File: config.mk
export PLATFORM = ihp-sg13g2
export DESIGN_NAME = v_dmem_arbiter_flat
export DESIGN_NICKNAME = d
export VERILOG_FILES = /design/src/rtl/v_dmem_arbiter_pkg.sv /design/src/rtl/v_dmem_arbiter_if.sv /design/src/rtl/v_dmem_arb_pick.sv /design/src/rtl/v_dmem_arbiter.sv /design/src/flat_wrapper.sv
export SDC_FILE = /design/constraint.sdc
export NUM_CORES = 1
export LEC_CHECK = 0
export ABC_AREA = 1
export BUFFER_PORTS_ARGS = -buffer_cell sg13g2_buf_4
export CORE_MARGIN = 35
export CORE_UTILIZATION = 51
export CTS_CLUSTER_DIAMETER = 60
export CTS_CLUSTER_SIZE = 8
export DETAILED_ROUTE_END_ITERATION = 8
export GPL_ROUTABILITY_DRIVEN = 0
export PLACE_DENSITY = 0.83
export SLEW_MARGIN = 40
export SYNTH_ARGS = -nofsm -noshare
export SYNTH_HDL_FRONTEND = slang
export SYNTH_SLANG_ARGS = --single-unit
File: constraint.sdc
create_clock -name clk -period 2.7 [get_ports clk]
set_input_delay 0.405 -clock clk [delete_from_list [all_inputs] [get_ports clk]]
set_output_delay 0.405 -clock clk [all_outputs]
set_load 0.1 [all_outputs]
File: src/rtl/v_dmem_arbiter_pkg.sv
// Shared types and constants for the data-memory arbiter: FSM state encoding,
// access-owner encoding and default bus widths.
package v_dmem_arbiter_pkg;

    localparam int unsigned DEF_AW = 8;
    localparam int unsigned DEF_DW = 32;

    typedef enum logic [1:0] {
        StIdle  = 2'd0,
        StIssue = 2'd1,
        StResp  = 2'd2
    } state_e;

    typedef enum logic {
        OWN_CPU = 1'b0,
        OWN_DBG = 1'b1
    } owner_e;

endpackage

File: src/rtl/v_dmem_arbiter_if.sv
// Bus bundle between the two requesters (CPU memory stage, debug/loader), the
// arbiter and the single-port data memory. slave = arbiter side.
interface v_dmem_arbiter_if
    import v_dmem_arbiter_pkg::*;
#(
    parameter int unsigned AW = DEF_AW,
    parameter int unsigned DW = DEF_DW
) ();

    logic          cpu_req;
    logic          cpu_we;
    logic [AW-1:0] cpu_addr;
    logic [DW-1:0] cpu_wdata;
    logic [DW-1:0] cpu_rdata;
    logic          cpu_ack;
    logic          cpu_stall;

    logic          dbg_req;
    logic          dbg_we;
    logic [AW-1:0] dbg_addr;
    logic [DW-1:0] dbg_wdata;
    logic [DW-1:0] dbg_rdata;
    logic          dbg_ack;

    logic          mem_en;
    logic          mem_we;
    logic [AW-1:0] mem_addr;
    logic [DW-1:0] mem_wdata;
    logic [DW-1:0] mem_rdata;

    modport slave (
        input  cpu_req, cpu_we, cpu_addr, cpu_wdata,
        output cpu_rdata, cpu_ack, cpu_stall,
        input  dbg_req, dbg_we, dbg_addr, dbg_wdata,
        output dbg_rdata, dbg_ack,
        output mem_en, mem_we, mem_addr, mem_wdata,
        input  mem_rdata
    );

    modport master (
        output cpu_req, cpu_we, cpu_addr, cpu_wdata,
        input  cpu_rdata, cpu_ack, cpu_stall,
        output dbg_req, dbg_we, dbg_addr, dbg_wdata,
        input  dbg_rdata, dbg_ack,
        input  mem_en, mem_we, mem_addr, mem_wdata,
        output mem_rdata
    );

endinterface

File: src/rtl/v_dmem_arb_pick.sv
// Combinational winner select between the CPU and debug requests. On a tie the
// port not granted last wins; the top feeds a constant DBG for fixed CPU priority.
module v_dmem_arb_pick
    import v_dmem_arbiter_pkg::*;
(
    input  logic   cpu_req,
    input  logic   dbg_req,
    input  owner_e last_grant,
    output logic   any_req,
    output owner_e grant
);

    always_comb begin
        any_req = cpu_req | dbg_req;
        grant   = OWN_CPU;
        if (cpu_req && dbg_req) begin
            grant = (last_grant == OWN_CPU) ? OWN_DBG : OWN_CPU;
        end else if (dbg_req) begin
            grant = OWN_DBG;
        end
    end

endmodule

File: src/rtl/v_dmem_arbiter.sv
// Two-port arbiter for the single-port data memory: IDLE -> ISSUE -> RESP per access.
// Define DMEM_ARB_RR_EN for round-robin arbitration; default is fixed CPU priority.
module v_dmem_arbiter
    import v_dmem_arbiter_pkg::*;
(
    input logic             clk,
    input logic             rst,
    v_dmem_arbiter_if.slave bus
);

    state_e              state_q, state_d;
    owner_e              owner_q;
    owner_e              grant;
    owner_e              last_grant;
    logic                any_req;
    logic                take;
    logic                we_q;
    logic [DEF_AW-1:0]   addr_q;
    logic [DEF_DW-1:0]   wdata_q;
    logic [DEF_DW-1:0]   cpu_rdata_q;
    logic [DEF_DW-1:0]   dbg_rdata_q;

    v_dmem_arb_pick u_pick (
        .cpu_req    (bus.cpu_req),
        .dbg_req    (bus.dbg_req),
        .last_grant (last_grant),
        .any_req    (any_req),
        .grant      (grant)
    );

    assign take = (state_q == StIdle) && any_req;

`ifdef DMEM_ARB_RR_EN
    owner_e last_grant_q;

    always_ff @(posedge clk or posedge rst) begin
        if (rst) begin
            last_grant_q <= OWN_DBG;
        end else if (take) begin
            last_grant_q <= grant;
        end
    end

    assign last_grant = last_grant_q;
`else
    assign last_grant = OWN_DBG;
`endif

    always_ff @(posedge clk or posedge rst) begin
        if (rst) begin
            state_q <= StIdle;
        end else begin
            state_q <= state_d;
        end
    end

    always_comb begin
        state_d = state_q;
        unique case (state_q)
            StIdle:  if (any_req) state_d = StIssue;
            StIssue: state_d = StResp;
            StResp:  state_d = StIdle;
            default: state_d = StIdle;
        endcase
    end

    // Winner's command is frozen here so the memory sees it stable through ISSUE.
    always_ff @(posedge clk or posedge rst) begin
        if (rst) begin
            owner_q <= OWN_CPU;
            we_q    <= 1'b0;
            addr_q  <= '0;
            wdata_q <= '0;
        end else if (take) begin
            owner_q <= grant;
            if (grant == OWN_CPU) begin
                we_q    <= bus.cpu_we;
                addr_q  <= bus.cpu_addr;
                wdata_q <= bus.cpu_wdata;
            end else begin
                we_q    <= bus.dbg_we;
                addr_q  <= bus.dbg_addr;
                wdata_q <= bus.dbg_wdata;
            end
        end
    end

    always_ff @(posedge clk or posedge rst) begin
        if (rst) begin
            cpu_rdata_q <= '0;
            dbg_rdata_q <= '0;
        end else if ((state_q == StIssue) && !we_q) begin
            if (owner_q == OWN_CPU) begin
                cpu_rdata_q <= bus.mem_rdata;
            end else begin
                dbg_rdata_q <= bus.mem_rdata;
            end
        end
    end

    assign bus.mem_en    = (state_q == StIssue);
    assign bus.mem_we    = (state_q == StIssue) && we_q;
    assign bus.mem_addr  = addr_q;
    assign bus.mem_wdata = wdata_q;

    assign bus.cpu_ack   = (state_q == StResp) && (owner_q == OWN_CPU);
    assign bus.dbg_ack   = (state_q == StResp) && (owner_q == OWN_DBG);
    assign bus.cpu_rdata = cpu_rdata_q;
    assign bus.dbg_rdata = dbg_rdata_q;
    assign bus.cpu_stall = bus.cpu_req && !bus.cpu_ack;

endmodule

File: src/flat_wrapper.sv
// flat-port wrapper written by rule: the top's interface ports become plain ports
module v_dmem_arbiter_flat import v_dmem_arbiter_pkg::*;
  (clk, rst, bus_cpu_req, bus_cpu_we, bus_cpu_addr, bus_cpu_wdata, bus_cpu_rdata, bus_cpu_ack, bus_cpu_stall, bus_dbg_req, bus_dbg_we, bus_dbg_addr, bus_dbg_wdata, bus_dbg_rdata, bus_dbg_ack, bus_mem_en, bus_mem_we, bus_mem_addr, bus_mem_wdata, bus_mem_rdata);
  v_dmem_arbiter_if bus_i ();
  input logic clk;
  input logic rst;
  input wire logic [$bits(bus_i.cpu_req)-1:0] bus_cpu_req;
  input wire logic [$bits(bus_i.cpu_we)-1:0] bus_cpu_we;
  input wire logic [$bits(bus_i.cpu_addr)-1:0] bus_cpu_addr;
  input wire logic [$bits(bus_i.cpu_wdata)-1:0] bus_cpu_wdata;
  output wire logic [$bits(bus_i.cpu_rdata)-1:0] bus_cpu_rdata;
  output wire logic [$bits(bus_i.cpu_ack)-1:0] bus_cpu_ack;
  output wire logic [$bits(bus_i.cpu_stall)-1:0] bus_cpu_stall;
  input wire logic [$bits(bus_i.dbg_req)-1:0] bus_dbg_req;
  input wire logic [$bits(bus_i.dbg_we)-1:0] bus_dbg_we;
  input wire logic [$bits(bus_i.dbg_addr)-1:0] bus_dbg_addr;
  input wire logic [$bits(bus_i.dbg_wdata)-1:0] bus_dbg_wdata;
  output wire logic [$bits(bus_i.dbg_rdata)-1:0] bus_dbg_rdata;
  output wire logic [$bits(bus_i.dbg_ack)-1:0] bus_dbg_ack;
  output wire logic [$bits(bus_i.mem_en)-1:0] bus_mem_en;
  output wire logic [$bits(bus_i.mem_we)-1:0] bus_mem_we;
  output wire logic [$bits(bus_i.mem_addr)-1:0] bus_mem_addr;
  output wire logic [$bits(bus_i.mem_wdata)-1:0] bus_mem_wdata;
  input wire logic [$bits(bus_i.mem_rdata)-1:0] bus_mem_rdata;
  assign bus_i.cpu_req = bus_cpu_req;
  assign bus_i.cpu_we = bus_cpu_we;
  assign bus_i.cpu_addr = bus_cpu_addr;
  assign bus_i.cpu_wdata = bus_cpu_wdata;
  assign bus_cpu_rdata = bus_i.cpu_rdata;
  assign bus_cpu_ack = bus_i.cpu_ack;
  assign bus_cpu_stall = bus_i.cpu_stall;
  assign bus_i.dbg_req = bus_dbg_req;
  assign bus_i.dbg_we = bus_dbg_we;
  assign bus_i.dbg_addr = bus_dbg_addr;
  assign bus_i.dbg_wdata = bus_dbg_wdata;
  assign bus_dbg_rdata = bus_i.dbg_rdata;
  assign bus_dbg_ack = bus_i.dbg_ack;
  assign bus_mem_en = bus_i.mem_en;
  assign bus_mem_we = bus_i.mem_we;
  assign bus_mem_addr = bus_i.mem_addr;
  assign bus_mem_wdata = bus_i.mem_wdata;
  assign bus_i.mem_rdata = bus_mem_rdata;
  v_dmem_arbiter u_core (.clk(clk), .rst(rst), .bus(bus_i));
endmodule
==> qor.txt, run 1 <==
HPWL Detailed: 24100 um
Port Buffers: 226
Min-Delay Path Class: in2reg
Leakage: 460 nW
Arr. time, crit path: 1800 ps
Clock sinks: 108
Highest Clock Rate: 615 MHz
Fin nets: 1006
GRT Total Usage: 0.0835
Post-synth top area share: 0.527
Post-layout util: 0.728
Die span in x: 210 um
Final Skew: 5.97 ps
Routed vias: 4945
Initial drt markers: 201
Slew Limit Fails: 0
Setup violators final: 0
Status: finished with violations
WP buf/inv: 6
Max-fanout violation count: 1
Metal3 WL: 14400 um
Finished Cell Area: 13900 um^2
Antenna cell count: 0
Max_cap viols: 0
Vias in the first global route: 5240
FP Rows: 36
Postcts setup bufs: 0
CTS root buf: buf_8
Yosys warns: 1
Least-Margin Pin Slew: 268 ps
Hold-fix buffers, CTS: 0
CTS tree: done
CP max stage delay: 230 ps
Largest net degree at the start of global routing: 17
Die H: 210 um
Final WS setup: 1070 ps
Slew HR: 0.893
Synthesized area per cell: 16.4 um^2
Power, Total: 9.82 mW
Leading area contributor after synthesis: dfrbpq_1
Core footprint: 19100 um^2
Top-count cell post-synth: nand2_1
Clock slew at reported path FFs: 30 ps
Syn Inst Count: 610
Initial Utilization: 0.526
Area grow syn2layout: 38.4%
Setup_tns: 0 ps
N_taps: 0
IO Pins: 227
Maximum vdd drop: 9.62 mV
Detail-routed via count per cell: 5.56
Die area: 44200 um^2
Ys flop type: dfrbpq_1
H-tree lvl count: 4
DP Worst Slack: 1090 ps
Violated checks: max-fanout violations
Residual DRC: 0
CP max stage cell: dfrbpq_1
Hold Vio Cnt, Final: 0
Register area share after synthesis: 0.527
Crit path launch type: register
Crit path time final: 1630 ps
Final Cycle Share: 0.602
Worst-path fanout max: 8
Setup crit end kind: register
Synthesized area: 10000 um^2
Metal4 WL: 438 um
GRT overflow: 0
Area of the multi-input gates: 3950 um^2
Post-DR wirelength/cell: 31.4 um
Metal2 WL: 13200 um
Max Root-Sink Buffers: 2
First-pass GRT wire length: 40900 um
CTS Buf Count: 17
Crit path max-delay family: buffers and inverters
Initial antenna violation count: 0
Critical-path cell list: inv_4 > nor3_2 > buf_1 > buf_1 > buf_1 > buf_1 > buf_1 > nand3_1 > nand2_2
Crit-path most repeated cell: buf_1
Routed Antenna Nets: 0
Syn Nets: 728
Post-CTS sizing: 0
Pre-antenna DRT Iters: 4
Share of cells above drive strength 1: 0.419
Crit Path Category: reg2reg
RSZ-0062 raised after global routing: false
Top cells by count, synth: 213 x nand2_1, 123 x nand2_2, 108 x dfrbpq_1
Dpl cell area: 13100 um^2
Clock latency on the worst-skew pair: 300 ps
Largest cells by area after synthesis: dfrbpq_1 53%, nand2_1 15%, nand2_2 13%
Fill count: 832
PD cells: 707 nW/um^2
Req. time, crit path: 2880 ps
Post-Route WL: 28000 um
#FFs+latches synth: 108
Register area: 5290 um^2
Netlist cell types: 18
-- per-stage QoR --
stage / hold WS [ps] / cells
2_1_floorplan: 280 / 610
3_3_place_gp: 280 / 869
3_5_place_dp: 284 / 869
4_1_cts: 264 / 890
5_1_grt: 259 / 890
6_report: 281 / 890
-- registers in the layout, indices dropped and copies added (netlist names) --
signal and count:
u_core.state_q 2, u_core.bus.cpu_rdata 32, u_core.we_q 1, u_core.bus.mem_wdata 32, u_core.owner_q 1, u_core.bus.dbg_rdata 32, u_core.bus.mem_addr 8
-- final timing paths --
check                                               from                        to  slack, ps  cells after the start
worst max register to register         u_core.state_q[0]  u_core.bus.dbg_rdata[16]       1070                      9
worst min-delay path                   bus_mem_rdata[30]  u_core.bus.dbg_rdata[30]        280                      3
min in group asynchronous                            rst  u_core.bus.dbg_rdata[31]        430                      2
worst min register to register  u_core.bus.cpu_rdata[24]  u_core.bus.cpu_rdata[24]        290                      2
max in group asynchronous                            rst  u_core.bus.dbg_rdata[20]       1560                      5
worst max-delay path                   u_core.state_q[0]  u_core.bus.dbg_rdata[16]       1070                      9
-- cells in the final DEF, fill, tap and decap left out --
cell        n
and2_1      1
inv_1       7
inv_4       2
nor2_2      1
buf_2       1
nor3_2      1
inv_2       2
buf_1      74
nand3_1   106
nor3_1      2
buf_8       1
buf_4     226
dfrbpq_1  108
nand2_1   213
nor2_1      5
buf_16     16
nand2_2   123
o21ai_1     1
-- worst register-to-register path, stage by stage, from the launching register on --
cell      delay (ps)
dfrbpq_1         230
inv_4             50
nor3_2           210
buf_1            210
buf_1            170
buf_1            140
buf_1            140
buf_1            170
nand3_1          130
nand2_2           50
-- area by class of cell --
| class | count | share of cell area |
|---|---|---|
| sequential | 108 | 0.381 |
| multi-input combinational | 453 | 0.284 |
| timing repair buffer | 301 | 0.276 |
| clock buffer | 17 | 0.0540 |
| inverter | 7 | 0.00379 |
| clock inverter | 4 | 0.00157 |
-- kinds of logic after synthesis --
group / count (synthesis) / share of synthesized area
flops: 108 / 0.527
compound gates: 1 / 0.000904
buf+inv: 49 / 0.0792
simple gates: 452 / 0.392
-- where the power goes --
part | switching [mW] | total, mW | internal, mW
Clock | 0.443 | 1.33 | 0.891
Combinational | 3.64 | 4.92 | 1.28
Sequential | 0.332 | 3.57 | 3.23
Total | 4.41 | 9.82 | 5.40
-- metal layers --
metal,track usage,part of all wire
Metal3,0.153,0.51
Metal4,0.00107,0.016
Metal2,0.182,0.47
Metal5,0,0
(Power assumes the default switching activity.)
==> run 2: changes to the inputs <==
- ABC_AREA: 1 -> 0
- CORE_UTILIZATION: 51 -> 48
- PLACE_DENSITY: 0.83 -> 0.82
- clock period: 2.7 -> 1.7 ns (I/O delays scaled with it)
==> run 2 against run 1 <==
Net effect: the run still ends with max-fanout violations unresolved; clock skew down 1.4 ps; combinational power up 59%; fmax up 27%; global-route usage down 1.1 points; largest power group unchanged.
==> qor.txt, run 2 <==
Reg2reg path depth: 4 (was 9)
IO Pins: 227 (unchanged)
Metal4 WL: 60 um (was 438 um)
Hold path depth: 2 (was 3)
Critical path depth in cells: 4 (was 9)
Die span in x: 202 um (was 210 um)
RSZ-0062 raised after global routing: false (unchanged)
Min-Delay Path Class: in2reg (unchanged)
Power, Total: 14.8 mW (was 9.82 mW)
Slew HR: 0.857 (was 0.893)
Post-synth top area share: 0.630 (was 0.527)
GRT Total Usage: 0.0728 (was 0.0835)
Max Root-Sink Buffers: 2 (unchanged)
Sw frac: 0.436 (was 0.450)
HPWL Detailed: 19800 um (was 24100 um)
CTS root buf: buf_4 (was buf_8)
GRT overflow: 0 (unchanged)
Post-Route WL: 22700 um (was 28000 um)
Setup violators final: 0 (unchanged)
Maximum vdd drop: 9.31 mV (was 9.62 mV)
Metal3 WL: 11600 um (was 14400 um)
Die area: 40900 um^2 (was 44200 um^2)
Setup crit end kind: register (unchanged)
Final Skew: 4.54 ps (was 5.97 ps)
FP Rows: 34 (was 36)
CP max stage cell: nor3_2 (was dfrbpq_1)
Syn Inst Count: 288 (was 610)
Req. time, crit path: 1920 ps (was 2880 ps)
Violated checks: max-fanout violations (unchanged)
PD cells: 1220 nW/um^2 (was 707 nW/um^2)
CP max stage delay: 310 ps (was 230 ps)
Least-Margin Pin Slew: 358 ps (was 268 ps)
Most common cell after layout, fill and taps aside: buf_4 (unchanged)
Combinational group share of total power: 0.529 (was 0.501)
Slew Limit Fails: 0 (unchanged)
Antenna cell count: 0 (unchanged)
CTS Buf Count: 17 (unchanged)
Critical-path cell list: nand2b_2 > nor3_2 > buf_1 > mux2_1 (was inv_4 > nor3_2 > buf_1 > buf_1 > buf_1 > buf_1 > buf_1 > nand3_1 > nand2_2)
Final Cycle Share: 0.755 (was 0.602)
Synthesized area: 8400 um^2 (was 10000 um^2)
Clock sinks: 108 (unchanged)
Clock latency on the worst-skew pair: 340 ps (was 300 ps)
Internal Power: 8.35 mW (was 5.40 mW)
Routed vias: 3116 (was 4945)
Routed Antenna Nets: 0 (unchanged)
Die H: 202 um (was 210 um)
Detail-routed via count per cell: 5.54 (was 5.56)
Crit path max-delay family: simple AND/OR/NAND/NOR gates (was buffers and inverters)
Top-count cell post-synth: mux2_1 (was nand2_1)
N_taps: 0 (unchanged)
Port Buffers: 226 (unchanged)
Share of total power in sequential cells: 0.384 (was 0.363)
Post-DR wirelength/cell: 40.4 um (was 31.4 um)
Max-fanout violation count: 1 (unchanged)
Ys flop type: dfrbpq_1 (unchanged)
Crit path launch type: register (unchanged)
Status: finished with violations (unchanged)
Synthesized area per cell: 29.2 um^2 (was 16.4 um^2)
Share of cells above drive strength 1: 0.457 (was 0.419)
Vias in the first global route: 3694 (was 5240)
Largest cells by area after synthesis: dfrbpq_1 63%, mux2_1 31%, buf_8 2.8% (was dfrbpq_1 53%, nand2_1 15%, nand2_2 13%)
Reg2reg setup slack: 420 ps (was 1070 ps)
Leakage: 425 nW (was 460 nW)
WP buf/inv: 1 (was 6)
Leading area contributor after synthesis: dfrbpq_1 (unchanged)
Syn Nets: 406 (was 728)
Netlist cell types: 15 (was 18)
Hold Slack: 103 ps (was 281 ps)
Hold Vio Cnt, Final: 0 (unchanged)
Largest net degree at the start of global routing: 17 (unchanged)
Initial antenna violation count: 0 (unchanged)
First-pass GRT wire length: 31800 um (was 40900 um)
Initial Utilization: 0.495 (was 0.526)
Crit path time final: 1280 ps (was 1630 ps)
Arr. time, crit path: 1500 ps (was 1800 ps)
Highest Clock Rate: 779 MHz (was 615 MHz)
Hold-fix buffers, CTS: 0 (unchanged)
Register area share after synthesis: 0.630 (was 0.527)
Top cells by count, synth: 142 x mux2_1, 108 x dfrbpq_1, 10 x buf_8 (was 213 x nand2_1, 123 x nand2_2, 108 x dfrbpq_1)
Worst-path fanout max: 8 (unchanged)
Setup_tns: 0 ps (unchanged)
#FFs+latches synth: 108 (unchanged)
Pre-antenna DRT Iters: 4 (unchanged)
Crit Path Category: reg2reg (unchanged)
Metal2 WL: 11100 um (was 13200 um)
Initial drt markers: 70 (was 201)
Postcts setup bufs: 0 (unchanged)
Clock power share: 0.088 (was 0.136)
H-tree lvl count: 4 (unchanged)
Clock slew at reported path FFs: 40 ps (was 30 ps)
Yosys warns: 1 (unchanged)
CTS tree: done (unchanged)
Core footprint: 17000 um^2 (was 19100 um^2)
Commonest non-fill, non-tap cells in the layout: 227 x buf_4, 142 x mux2_1, 108 x dfrbpq_1, 38 x buf_1, 17 x buf_8 (was 226 x buf_4, 213 x nand2_1, 123 x nand2_2, 108 x dfrbpq_1, 106 x nand3_1)
Post-CTS sizing: 0 (unchanged)
Switch Pwr: 6.46 mW (was 4.41 mW)
Fin nets: 678 (was 1006)
Area grow syn2layout: 44.7% (was 38.4%)
Residual DRC: 0 (unchanged)
Max_cap viols: 0 (unchanged)
run 2: cells by family after synthesis:
logic type / after synthesis / share of synthesized area
buf+inv: 21 / 0.0376
flops: 108 / 0.630
mux: 146 / 0.316
simple gates: 12 / 0.0147
compound gates: 1 / 0.00129
run 2: path summary, 6_finish.rpt:
kind / startpoint / end
max in group asynchronous: rst / u_core.bus.cpu_rdata[8]
min in group asynchronous: rst / u_core.bus.cpu_rdata[22]
max: u_core.state_q[1] / u_core.bus.dbg_rdata[23]
min reg2reg: u_core.bus.cpu_rdata[3] / u_core.bus.cpu_rdata[3]
max reg2reg: u_core.state_q[1] / u_core.bus.dbg_rdata[23]
min: bus_cpu_req / u_core.owner_q
run 2: layout make-up:
class / instances / area (um^2)
sequential: 108 / 5290
fill: 687 / 4820
timing repair buffer: 269 / 3620
multi-input combinational: 159 / 2800
clock buffer: 17 / 392
inverter: 5 / 29.0
clock inverter: 4 / 21.8
run 2: power by group through the flow:
stage	logic [mW]	registers (mW)	clock network [mW]
global placement	7.86	5.69	0
floorplan	1.66	9.76	0
finish	7.83	5.68	1.30
detailed placement	7.92	5.72	0
CTS	7.92	5.70	1.33
global route	8.08	5.79	1.42
run 2: metrics by stage:
stage / cell area [um^2] / setup slack [ps] / util / std cells
floorplan: 8410 / 143 / - / 288
global placement: 11700 / 413 / 0.692 / 541
detailed placement: 11700 / 364 / 0.692 / 541
CTS: 12100 / 400 / 0.716 / 562
global route: 12100 / 319 / 0.716 / 562
finish: 12100 / 416 / 0.716 / 562
run 2: per-layer routing:
metal / vias to the layer above / share of wire / global-route usage
Metal1: 1664 / - / -
Metal2: 1442 / 0.49 / 0.159
Metal3: 10 / 0.51 / 0.134
Metal4: 0 / 0.0026 / 0
Metal5: - / 0 / 0
==> run 3: changes to the inputs <==
- clock period: 1.7 -> 1.2 ns (I/O delays scaled with it)
==> run 3 against run 2 <==
Net effect: the run still ends with max-fanout violations unresolved; first-iteration DRC count grew 120%; core utilization grew 1.4 points; sequential share of layout area shrank 0.85 points; power grew 42%; register-to-register slack lost 350 ps; non-clock buffer count grew 8; design area grew 2.0%; critical path depth shrank 1; clock power grew 43%; wire length is essentially flat; setup slack lost 370 ps; die area is the same.
==> qor.txt, run 3 (synthesis results as in run 2) <==
Min-Delay Path Class: in2reg (unchanged)
Most common cell after layout, fill and taps aside: buf_4 (unchanged)
Crit path max-delay family: buffers and inverters (was simple AND/OR/NAND/NOR gates)
Residual DRC: 0 (unchanged)
RSZ-0062 raised after global routing: true (was false)
Die area: 40900 um^2 (unchanged)
Share of cells above drive strength 1: 0.491 (was 0.457)
FP Rows: 34 (unchanged)
PD cells: 1700 nW/um^2 (was 1220 nW/um^2)
Commonest non-fill, non-tap cells in the layout: 234 x buf_4, 142 x mux2_1, 107 x dfrbpq_1, 26 x buf_1, 23 x buf_8 (was 227 x buf_4, 142 x mux2_1, 108 x dfrbpq_1, 38 x buf_1, 17 x buf_8)
Worst-path fanout max: 3 (was 8)
Arr. time, crit path: 970 ps (was 1500 ps)
Antenna cell count: 0 (unchanged)
Max Root-Sink Buffers: 2 (unchanged)
Crit path launch type: register (unchanged)
Routed vias: 3116 (unchanged)
CTS Buf Count: 17 (unchanged)
Initial drt markers: 153 (was 70)
Fin nets: 686 (was 678)
Area grow syn2layout: 47.6% (was 44.7%)
Finished Cell Area: 12400 um^2 (was 12100 um^2)
Status: finished with violations (unchanged)
Max-fanout violation count: 1 (unchanged)
N_taps: 0 (unchanged)
Pre-antenna DRT Iters: 3 (was 4)
Initial antenna violation count: 0 (unchanged)
CP max stage cell: buf_4 (was nor3_2)
CP max stage delay: 220 ps (was 310 ps)
Setup_tns: 0 ps (unchanged)
WP buf/inv: 2 (was 1)
Violated checks: max-fanout violations (unchanged)
Critical-path cell list: inv_1 > nor3_2 > buf_4 (was nand2b_2 > nor3_2 > buf_1 > mux2_1)
Final Skew: 3.28 ps (was 4.54 ps)
Slew HR: 0.907 (was 0.857)
Detail-routed via count per cell: 5.47 (was 5.54)
Core footprint: 17000 um^2 (unchanged)
Die H: 202 um (unchanged)
Dpl cell area: 11900 um^2 (was 11700 um^2)
Least-Margin Pin Slew: 233 ps (was 358 ps)
Post-DR wirelength/cell: 39.9 um (was 40.4 um)
First-pass GRT wire length: 31900 um (was 31800 um)
Vias in the first global route: 3623 (was 3694)
GRT overflow: 0 (unchanged)
Largest net degree at the start of global routing: 17 (unchanged)
GRT Total Usage: 0.0723 (was 0.0728)
Req. time, crit path: 1020 ps (was 1920 ps)
Post-Route WL: 22700 um (about the same)
Final Cycle Share: 0.961
Initial Utilization: 0.495 (unchanged)
Hold Vio Cnt, Final: 0 (unchanged)
Die span in x: 202 um (unchanged)
Port Buffers: 226 (unchanged)
Crit Path Category: reg2out (was reg2reg)
Clock slew at reported path FFs: 40 ps (about the same)
Routed Antenna Nets: 0 (unchanged)
Slew Limit Fails: 0 (unchanged)
Maximum vdd drop: 13.9 mV (was 9.31 mV)
Max_cap viols: 0 (unchanged)
Clock sinks: 108 (unchanged)
Highest Clock Rate: 867 MHz
Setup crit end kind: output pin (was register)
H-tree lvl count: 4 (unchanged)
Setup violators final: 0 (unchanged)
CTS root buf: buf_4 (unchanged)
Clock latency on the worst-skew pair: 330 ps (was 340 ps)
Crit path time final: 1150 ps
HPWL Detailed: 19600 um (was 19800 um)
IO Pins: 227 (unchanged)
Leakage: 417 nW (was 425 nW)
CTS tree: done (unchanged)
==> run 3: changes by cell type in the layout (fill, tap and decap cells not counted), sizes merged <==
cell         delta
buf             +7
dlygate4sd3     +1
==> run 3: per-stage QoR <==
step | setup WS [ps] | std cells | hold slack (ps) | power, mW | util
finish | 46.3 | 570 | 30.0 | 21.1 | 0.730
global route | -20.1 | 570 | 2.70 | 21.8 | 0.730
CTS | 26.0 | 567 | 5.16 | 21.3 | 0.728
detailed placement | 75.9 | 546 | 312 | 19.4 | 0.703
global placement | 114 | 546 | 311 | 19.3 | 0.703
floorplan | -144 | 288 | 259 | 16.2 | -
==> run 3: tightest hold or removal path, cell delays in order <==
cell and delay [ps]:
buf_4 60, nand2_1 40, a22oi_1 50
==> run 3: layout make-up <==
type | instances | area (um^2)
sequential | 108 | 5290
fill | 669 | 4570
timing repair buffer | 277 | 3840
multi-input combinational | 159 | 2810
clock buffer | 17 | 392
inverter | 5 | 32.7
clock inverter | 4 | 21.8
==> run 3: timing repair <==
item / in CTS / in global routing
hold buffers: 0 / 1
setup buffers: 0 / 2
endpoints found under the setup margin: 1 / 2
resized for setup: 1 / 1
hold endpoints to repair: 0 / 1
==> run 3: path summary, 6_finish.rpt <==
| kind | start | endpoint | slack, ps | cells past startpoint |
|---|---|---|---|---|
| min | bus_dbg_req | u_core.owner_q | 30 | 3 |
| max | u_core.state_q[1] | bus_cpu_ack | 50 | 3 |
| min in group asynchronous | rst | u_core.bus.mem_wdata[15] | 70 | 2 |
| min reg2reg | u_core.bus.mem_wdata[4] | u_core.bus.mem_wdata[4] | 320 | 1 |
| max in group asynchronous | rst | u_core.bus.cpu_rdata[17] | 690 | 4 |
| max reg2reg | u_core.state_q[0] | u_core.bus.mem_wdata[10] | 70 | 5 |
==> run 3: layer usage <==
metal / routed length, um / GRT usage / part of all wire / vias up
Metal1: - / - / - / 1679
Metal2: 11000 / 0.155 / 0.49 / 1437
Metal5: 0 / 0 / 0 / -
Metal3: 11700 / 0.135 / 0.51 / 0
Metal4: 0 / 0 / 0 / 0
==> run 3: where the power goes <==
group	total, mW	switching [mW]	internal, mW
combinational	11.2	7.64	3.55
sequential	8.05	0.681	7.37
clock	1.86	0.843	1.02
